[config.mk]
export PLATFORM = asap7
export DESIGN_NAME = vram_arbiter
export DESIGN_NICKNAME = d
export VERILOG_FILES = /design/src/rtl/cobra1_pkg.sv /design/src/rtl/arb_starve_ctr.sv /design/src/rtl/vram_arbiter.sv
export SDC_FILE = /design/constraint.sdc
export NUM_CORES = 1
export LEC_CHECK = 0
export BUFFER_PORTS_ARGS = -buffer_cell BUFx2_ASAP7_75t_R
export CORE_ASPECT_RATIO = 1.5
export CORE_MARGIN = 1
export CORE_UTILIZATION = 39
export CORNER = BC
export CTS_CLUSTER_DIAMETER = 50
export CTS_CLUSTER_SIZE = 8
export DETAILED_ROUTE_END_ITERATION = 8
export PLACE_DENSITY_LB_ADDON = 0.05
export SKIP_LAST_GASP = 1
export SLEW_MARGIN = 5
export SYNTH_ARGS = -nofsm -noshare
export SYNTH_HDL_FRONTEND = slang
export SYNTH_SLANG_ARGS = --single-unit
[constraint.sdc]
# times in ps, capacitances in fF
create_clock -name clk -period 390 [get_ports clk]
set_input_delay 117 -clock clk [delete_from_list [all_inputs] [get_ports clk]]
set_output_delay 117 -clock clk [all_outputs]
set_load 1 [all_outputs]
[src/rtl/cobra1_pkg.sv]
// Shared types for the cobra1 VRAM arbitration slice.
// Owner encoding and starvation counter width.
package cobra1_pkg;

    typedef enum logic [1:0] {
        OWN_NONE,
        OWN_CPU,
        OWN_VID
    } owner_t;

    localparam int STARVE_W = 4;

endpackage

[src/rtl/arb_starve_ctr.sv]
// Saturating count of consecutive cycles the CPU was refused the VRAM.
// at_limit tells the arbiter the CPU must win the next conflict.
module arb_starve_ctr
    import cobra1_pkg::*;
(
    input  logic                clk,
    input  logic                rst_n,
    input  logic                inc,
    input  logic                clr,
    input  logic [STARVE_W-1:0] limit,
    output logic [STARVE_W-1:0] cnt,
    output logic                at_limit
);

    always_ff @(posedge clk or negedge rst_n) begin
        if (!rst_n) begin
            cnt <= '0;
        end else if (clr) begin
            cnt <= '0;
        end else if (inc && (cnt < limit)) begin
            cnt <= cnt + 1'b1;
        end
    end

    assign at_limit = (cnt >= limit);

endmodule

[src/rtl/vram_arbiter.sv]
// Single-port VRAM sharing between CPU bus and video character fetch.
// Video wins conflicts unless the CPU has been refused STARVE_LIMIT times.
module vram_arbiter
    import cobra1_pkg::*;
#(
    parameter int ADDR_WIDTH   = 11,
    parameter int DATA_WIDTH   = 8,
    parameter int STARVE_LIMIT = 3
) (
    input  logic                  clk,
    input  logic                  rst_n,
    input  logic                  cpu_req,
    input  logic                  cpu_we,
    input  logic [ADDR_WIDTH-1:0] cpu_a,
    input  logic [DATA_WIDTH-1:0] cpu_wd,
    output logic                  cpu_gnt,
    output logic                  cpu_rvalid,
    output logic [DATA_WIDTH-1:0] cpu_rd,
    input  logic                  vid_req,
    input  logic [ADDR_WIDTH-1:0] vid_a,
    output logic                  vid_valid,
    output logic                  vid_miss,
    output logic [DATA_WIDTH-1:0] vid_rd,
    output logic [ADDR_WIDTH-1:0] mem_a,
    output logic [DATA_WIDTH-1:0] mem_do,
    output logic                  mem_w,
    input  logic [DATA_WIDTH-1:0] mem_di
);

    localparam logic [STARVE_W-1:0] LIMIT = STARVE_W'(STARVE_LIMIT);

    owner_t                grant;
    owner_t                owner_q;
    logic                  we_q;
    logic                  miss_q;
    logic                  at_limit;
    logic [STARVE_W-1:0]   starve_cnt_unused;

    arb_starve_ctr u_starve (
        .clk      (clk),
        .rst_n    (rst_n),
        .inc      (cpu_req && !cpu_gnt),
        .clr      (cpu_gnt || !cpu_req),
        .limit    (LIMIT),
        .cnt      (starve_cnt_unused),
        .at_limit (at_limit)
    );

    always_comb begin
        grant = OWN_NONE;
        if (cpu_req && (!vid_req || at_limit)) begin
            grant = OWN_CPU;
        end else if (vid_req) begin
            grant = OWN_VID;
        end
    end

    // Strobes are masked in reset so a held request cannot write the RAM.
    assign cpu_gnt = rst_n && (grant == OWN_CPU);
    assign mem_w   = cpu_gnt && cpu_we;
    assign mem_a   = (grant == OWN_CPU) ? cpu_a : vid_a;
    assign mem_do  = cpu_wd;

    always_ff @(posedge clk or negedge rst_n) begin
        if (!rst_n) begin
            owner_q <= OWN_NONE;
            we_q    <= 1'b0;
            miss_q  <= 1'b0;
        end else begin
            owner_q <= grant;
            we_q    <= cpu_we;
            miss_q  <= vid_req && (grant == OWN_CPU);
        end
    end

    assign cpu_rvalid = (owner_q == OWN_CPU) && !we_q;
    assign vid_valid  = (owner_q == OWN_VID);
    assign vid_miss   = miss_q;
    assign cpu_rd     = mem_di;
    assign vid_rd     = mem_di;

endmodule

==> results of run 1 <==
[synthesized netlist by cell type, drive strengths merged]
cell | n | area share
AND2 | 12 | 0.11
AND3 | 1 | 0.0090
AND4 | 1 | 0.011
AO21 | 1 | 0.011
AO22 | 11 | 0.15
AOI221 | 1 | 0.021
BUF | 27 | 0.21
DFFASRHQN | 8 | 0.31
INV | 7 | 0.032
NAND2 | 3 | 0.027
NOR2 | 5 | 0.045
OA21 | 2 | 0.021
OA211 | 2 | 0.024
OAI21 | 1 | 0.012
TIEHI | 1 | 0.0045
[cell families (layout without fill, tap and decap cells)]
family,Yosys count,count (layout),synth area share
buffers and inverters,34,52,0.243
AND/OR/NAND/NOR,22,22,0.201
AO/OA/AOI/OAI,18,18,0.238
flip-flops,8,8,0.314
other,1,8,0.00452
[power breakdown]
part           leakage (nW)  total (mW)  switching [mW]  internal (mW)
clock                 0.130      0.0201         0.00986         0.0103
combinational          4.45      0.0256          0.0107         0.0149
sequential            0.867      0.0237         0.00121         0.0225
total                  5.45      0.0695          0.0217         0.0477
[worst paths after layout]
check / start / to / slack (ps) / cells past startpoint
max: cpu_req / mem_a[4] / 46 / 5
min: u_starve.cnt[2]$_DFFE_PN0P_ / u_starve.cnt[2]$_DFFE_PN0P_ / 44 / 1
max reg2reg: u_starve.cnt[3]$_DFFE_PN0P_ / u_starve.cnt[1]$_DFFE_PN0P_ / 241 / 3
min reg2reg: u_starve.cnt[2]$_DFFE_PN0P_ / u_starve.cnt[2]$_DFFE_PN0P_ / 44 / 1
max in group asynchronous: rst_n / we_q$_DFF_PN0_ / 290 / 1
min in group asynchronous: rst_n / u_starve.cnt[2]$_DFFE_PN0P_ / 88 / 1
[per-stage QoR]
stage          area (µm²)  hold slack [ps]  total power [mW]  utilization
2_1_floorplan        9.97             41.0            0.0440            -
3_3_place_gp         12.3             42.6            0.0501        0.517
3_5_place_dp         12.3             42.8            0.0501        0.517
4_1_cts              12.5             43.3            0.0702        0.526
5_1_grt              12.5             45.1            0.0725        0.526
6_report             12.5             43.6            0.0695        0.526
[per-layer routing]
metal,vias up,global-route usage,routed length [µm]
M7,-,0,0
M6,0,0.00563,1
M5,7,0.0527,30
M4,55,0.0438,35
M3,66,0.102,86
M2,322,0.0784,51
M1,292,-,-
[registers in the layout (all words and copies together) (netlist names)]
register	count
u_starve.cnt	4
owner_q	2
we_q	1
vid_miss	1
[cell type report]
type | instances | area, µm²
inverter | 7 | 0.306
sequential | 8 | 3.03
tap | 44 | 1.28
tie | 8 | 0.350
multi-input combinational | 40 | 4.24
timing repair buffer | 42 | 3.06
clock buffer | 3 | 0.219
fill | 162 | 11.2
==> out/metrics.csv, run 1 <==
metric,value,unit
dp_slack,45.2,ps
port_buffers,42,
finalWorstSetupSlack,45.8,ps
maxCapViolCount,0,
cp_common_cell,BUFx2,
fin_crit,344,ps
place.gp.congestion,0.499,
diodes,0,
syn_area,9.67,µm²
routed_wl,204,µm
die_w,6.06,µm
final_antenna_net_count,0,
io_pins,83,
hold_viol_final,0,
ctsHoldBuffers,0,
fin_crit_sh,0.883,
crit_type,in -> out,
ys_ff_latch,8,
dieHeight,8.10,µm
ys_warn_count,1,
layout_commonest_cell,BUFx2,
cts_setup_buffers,0,
synth_cells,83,
overflow,0,
layout.cells.non_filler,152,
peakVddDrop,1410,µV
finalSetupTns,0,ps
die_area,49.1,µm²
crit_fanout,16,
design.core.area,23.7,µm²
dp_hpwl,176,µm
setup_viol,0,
htreeDepth,1,
crit_buf_inv,3,
cts_tree,done,
rsz0062_at_grt,no,
crit_arrival,227,ps
avgSynthCellArea,0.116,µm²
via_per_inst,4.88,
outcome,"finished, final reports clean",
hold_class,reg -> reg,
grt_pass1_wl,334,µm
grtUsageTotal,0.0559,
ys_types,16,
clk_latency,28,ps
p_leak,5.45,nW
maxSlewViolCount,0,
drt_iter0_drc,3,
clock-root-buffer,BUFx2,
relSlewSlack,0.843,
cts_buffers,3,
startpoint_type,input pin,
cp.required,273,ps
first_pass_iters,2,
layout_common_cells,"BUFx2 (45), AND2x2 (12), AO22x1 (11)",
cts_sinks,8,
placed_cells,149,
cp-end-kind,output pin,
clk_path_buf_depth,2,
seq_area_frac_synth,0.314,
fin_nets,153,
slowest_stage,AO21x2,
crit_family,compound AO/OA/AOI/OAI gates,
start_util,0.407,
drive_above_1_share,0.574,
via_count,742,
rows,22,
worstMarginPinSlew,50.4,ps
drc,0,
grt_max_degree,17,
clk_pin_slew,11,ps
p_per_area,5560,nW/µm²
skew,1.79,ps
syn_to_final_growth,29.3,%
cp_cell_sequence,BUFx2 > INVx1 > AO21x2 > AO22x1 > BUFx2,
wl_per_cell,1.34,µm
slowest_delay,33,ps
grt_pass1_vias,789,
cts.repair.resized,0,
fmax,2.91,GHz
No activity file was read; power rests on OpenSTA's default activity.
==> run 2, diff against run 1 <==
Settings changed: CORE_MARGIN 1 to 0.5, CTS_CLUSTER_DIAMETER 50 to unset, PLACE_DENSITY_LB_ADDON 0.05 to 0.12.
==> run 2 against run 1 <==
Count of clock-buffer cells in the layout unchanged; sequential power barely moved; clock power barely moved; die area shrank 27%; critical path depth unchanged; register-to-register slack barely moved; maximum frequency shrank 0.20%; setup slack got worse by 0.68 ps; global-route usage rose by 1.6 points; utilization unchanged; hold slack better by 0.60 ps; critical path type unchanged.
==> out/metrics.csv, run 2 (same netlist as run 1, synthesis figures left out) <==
metric,value,unit,change
grt_util_m2,0.128,,+0.0497
finalSetupTns,0,ps,unchanged
drc,0,,unchanged
cts_setup_buffers,0,,unchanged
clock-root-buffer,BUFx2,,
via_per_inst,5.11,,+4.6%
crit_type,in -> out,,
cts_sinks,8,,unchanged
dp_hpwl,159,µm,-9.3%
wl_m2,53,µm,+3.9%
skew,1.91,ps,+0.115 ps
use_m3,0.125,,+0.0230
fin_crit_sh,0.884,,+0.00174
hold_class,reg -> reg,,
cts.repair.resized,0,,unchanged
peakVddDrop,1610,µV,+14%
rows,22,,unchanged
routed_wl,187,µm,-8.3%
routed-wl-m4,22,µm,-37%
htreeDepth,1,,unchanged
crit_fanout,16,,unchanged
worstMarginPinSlew,51.5,ps,+1.12 ps
largest_register_ffs,4,,unchanged
hold_viol_final,0,,unchanged
maxCapViolCount,0,,unchanged
drt_iter0_drc,7,,+4
design.core.area,23.7,µm²,unchanged
placed_cells,149,,unchanged
grtUsageTotal,0.0716,,+0.0156
overflow,0,,unchanged
grt_pass1_vias,785,,-0.51%
busiest_layer,M2,,
grt_pass1_wl,310,µm,-7.2%
maxSlewViolCount,0,,unchanged
dieHeight,7.10,µm,-12%
route.m3.wl,81,µm,-5.8%
io_pins,83,,unchanged
clk_latency,27,ps,about the same
layout.cells.non_filler,152,,unchanged
setup_viol,0,,unchanged
rsz0062_at_grt,no,,
cts_buffers,3,,unchanged
clk_pin_slew,11,ps,about the same
grt_max_degree,17,,unchanged
relSlewSlack,0.839,,-0.00350
syn_to_final_growth,29.3,%,unchanged
fin_nets,153,,unchanged
layout_common_cells,"BUFx2 (45), AND2x2 (12), AO22x1 (11)",,
startpoint_type,input pin,,
reg_top3,"u_starve.cnt x4, owner_q x2",,
fill_cells,140,,-14%
clk_path_buf_depth,2,,unchanged
use_m4,0.0330,,-0.0107
max_flop_register,u_starve.cnt,,
layout_commonest_cell,BUFx2,,
ctsHoldBuffers,0,,unchanged
outcome,"finished, final reports clean",,
first_pass_iters,2,,unchanged
diodes,0,,unchanged
fmax,2.90,GHz,-0.20%
crit_arrival,228,ps,about the same
cp.required,273,ps,about the same
fin_crit,345,ps,+0.678 ps
port_buffers,42,,unchanged
die_area,35.9,µm²,-27%
drive_above_1_share,0.574,,unchanged
place.gp.congestion,0.529,,+6.1%
wl_per_cell,1.23,µm,-8.3%
p_per_area,5550,nW/µm²,-0.10%
final_antenna_net_count,0,,unchanged
die_w,5.06,µm,-16%
cp-end-kind,output pin,,
start_util,0.407,,unchanged
cts_tree,done,,
via_count,776,,+4.6%
p_leak,5.45,nW,unchanged
## run 2: cell counts in the layout (fill, tap and decap cells not counted)
No cell type changed its count.
## run 2: stage by stage
step | cell area, µm² | util | worst slack [ps] | total power [mW] | hold slack [ps]
2_1_floorplan | 9.97 | - | 91.7 | 0.0440 | 41.0
3_3_place_gp | 12.3 | 0.517 | 47.3 | 0.0498 | 43.0
3_5_place_dp | 12.3 | 0.517 | 45.1 | 0.0499 | 44.3
4_1_cts | 12.5 | 0.526 | 45.1 | 0.0702 | 44.5
5_1_grt | 12.5 | 0.526 | 38.8 | 0.0728 | 45.9
6_report | 12.5 | 0.526 | 45.1 | 0.0694 | 44.2
## run 2: critical path: stages
cell and delay [ps]:
BUFx2 23, INVx1 14, AO21x2 33, AO22x1 23
BUFx2 15
## run 2: where the power goes
part,internal [mW],leakage [nW],switching [mW]
Clock,0.0103,0.130,0.00975
Combinational,0.0149,4.45,0.0107
Sequential,0.0225,0.867,0.00120
## run 2: cell type report
cell class / count / area [µm²] / share of cell area
multi-input combinational: 40 / 4.24 / 0.340
tap: 44 / 1.28 / 0.103
clock buffer: 3 / 0.219 / 0.0175
inverter: 7 / 0.306 / 0.0245
tie: 8 / 0.350 / 0.0280
sequential: 8 / 3.03 / 0.243
timing repair buffer: 42 / 3.06 / 0.245
## run 2: final timing paths
path | end | from | slack, ps | cells after the start
min reg2reg | u_starve.cnt[2]$_DFFE_PN0P_ | u_starve.cnt[2]$_DFFE_PN0P_ | 44 | 1
max reg2reg | u_starve.cnt[1]$_DFFE_PN0P_ | u_starve.cnt[3]$_DFFE_PN0P_ | 241 | 3
max in group asynchronous | we_q$_DFF_PN0_ | rst_n | 289 | 1
min in group asynchronous | u_starve.cnt[2]$_DFFE_PN0P_ | rst_n | 88 | 1
min | u_starve.cnt[2]$_DFFE_PN0P_ | u_starve.cnt[2]$_DFFE_PN0P_ | 44 | 1
max | mem_a[3] | cpu_req | 45 | 5
## run 2: layer usage
metal	vias to the layer above	part of all wire
M5	23	0.13
M2	367	0.28
M7	-	0
M3	58	0.43
M4	36	0.12
M1	292	-
M6	0	0.027
==> run 3, diff against run 2 <==
Settings changed: CORE_ASPECT_RATIO 1.5 to unset, GPL_ROUTABILITY_DRIVEN set to 0.
==> run 3 against run 2 <==
Hold slack got worse by 1.4 ps; maximum frequency is essentially flat; critical path depth unchanged; register-to-register slack lost 2 ps; first-iteration DRC count down 71%; setup slack lost 0.32 ps; clock skew shrank 0.65 ps; sequential power about the same; flip-flop and latch count unchanged; global-route usage decreased by 0.80 points.
==> out/metrics.csv, run 3 (same netlist as run 1, synthesis figures left out) <==
metric,value,unit,change
die_w,5.98,µm,+18%
fmax,2.90,GHz,about the same
routed_wl,171,µm,-8.6%
startpoint_type,input pin,,
maxSlewViolCount,0,,unchanged
cp.required,273,ps,about the same
layout_commonest_cell,BUFx2,,
p_per_area,5700,nW/µm²,+2.6%
p_leak,5.45,nW,unchanged
maxCapViolCount,0,,unchanged
finalSetupTns,0,ps,unchanged
via_per_inst,5.24,,+2.7%
die_area,35.7,µm²,-0.55%
grtUsageTotal,0.0635,,-0.00801
dpl_cell_area,12.0,µm²,-1.9%
cp-end-kind,output pin,,
cts_setup_buffers,0,,unchanged
slowest_stage,AO21x2,,
crit_arrival,228,ps,about the same
overflow,0,,unchanged
via_count,755,,-2.7%
final_antenna_net_count,0,,unchanged
largest_register_ffs,4,,unchanged
cts_buffers,3,,unchanged
cp_common_cell,BUFx2,,
hold_viol_final,0,,unchanged
grt_pass1_wl,279,µm,-10%
design.core.area,23.9,µm²,+0.61%
grt_max_degree,17,,unchanged
diodes,0,,unchanged
grt_pass1_vias,726,,-7.5%
fin_crit,345,ps,+0.320 ps
dieHeight,5.98,µm,-16%
peakVddDrop,2560,µV,+59%
max_flop_register,u_starve.cnt,,
cts.repair.resized,0,,unchanged
clock-root-buffer,BUFx2,,
fin_crit_sh,0.885,,about the same
utilization,0.513,,-0.0130
reg_top3,"u_starve.cnt x4, owner_q x2",,
hold_class,reg -> reg,,
io_pins,83,,unchanged
drt_iter0_drc,2,,-5
clk_pin_slew,11,ps,about the same
htreeDepth,1,,unchanged
ctsHoldBuffers,0,,unchanged
clk_latency,27,ps,about the same
skew,1.26,ps,-0.649 ps
worstMarginPinSlew,50.8,ps,-0.730 ps
wl_per_cell,1.19,µm,-3.5%
crit_type,in -> out,,
cp_cell_sequence,BUFx2 > INVx1 > AO21x2 > AO22x1 > BUFx2,,
cts_tree,done,,
rsz0062_at_grt,no,,
setup_viol,0,,unchanged
drive_above_1_share,0.574,,unchanged
fin_nets,153,,unchanged
port_buffers,42,,unchanged
dp_hpwl,141,µm,-11%
cts_sinks,8,,unchanged
dp_slack,45.9,ps,+0.851 ps
clk_path_buf_depth,2,,unchanged
syn_to_final_growth,26.8,%,
p_total,0.0699,mW,+0.73%
final_area,12.3,µm²,-1.9%
start_util,0.405,,-0.00249
rows,18,,-18%
crit_fanout,16,,unchanged
first_pass_iters,2,,unchanged
outcome,"finished, final reports clean",,
slowest_delay,33,ps,about the same
relSlewSlack,0.841,,+0.00228
drc,0,,unchanged
layout_common_cells,"BUFx2 (45), AND2x2 (12), AO22x1 (11)",,
finalWorstSetupSlack,44.8,ps,-0.320 ps
-- run 3: cell counts in the layout (fill, tap and decap cells not counted) --
No cell type changed its count.
-- run 3: area by class of cell --
cell class              instances  area, µm²
clock buffers                   3      0.219
fillers                       155       11.6
inverters                       7      0.306
multi-input cells              40       4.24
flip-flops and latches          8       3.03
well taps                      36       1.05
tie cells                       8      0.350
repair buffers                 42       3.06
-- run 3: power breakdown --
part | switching [mW] | leakage, nW | internal, mW | total (mW)
sequential | 0.00119 | 0.867 | 0.0225 | 0.0237
combinational | 0.0106 | 4.45 | 0.0149 | 0.0256
clock | 0.0103 | 0.130 | 0.0103 | 0.0207
total | 0.0222 | 5.45 | 0.0477 | 0.0699
-- run 3: stage by stage --
stage                     cells  hold WS, ps
final                       144         42.8
after global routing        144         45.3
after CTS                   144         43.6
after detailed placement    141         43.2
after global placement      141         42.7
after floorplan              90         41.0
-- run 3: worst paths after layout --
path                       cells after the start  slack [ps]                   startpoint                          end
max                                            5          45                      cpu_req                     mem_a[1]
min                                            1          43  u_starve.cnt[2]$_DFFE_PN0P_  u_starve.cnt[2]$_DFFE_PN0P_
max reg2reg                                    3         239  u_starve.cnt[0]$_DFFE_PN0P_  u_starve.cnt[1]$_DFFE_PN0P_
min reg2reg                                    1          43  u_starve.cnt[2]$_DFFE_PN0P_  u_starve.cnt[2]$_DFFE_PN0P_
max in group asynchronous                      1         291                        rst_n  u_starve.cnt[1]$_DFFE_PN0P_
min in group asynchronous                      1          89                        rst_n  u_starve.cnt[0]$_DFFE_PN0P_
-- run 3: routing by layer --
metal	wire length [µm]	up-vias	GRT usage
M1	-	292	-
M2	58	344	0.122
M3	70	62	0.0981
M4	16	48	0.0315
M5	23	9	0.0673
M6	0	0	0.00595
M7	0	-	0
-- run 3: worst max-delay path: cells and delay by family --
kind	cells	cell delay [ps]
compound gates	2	57
buf+inv	3	52
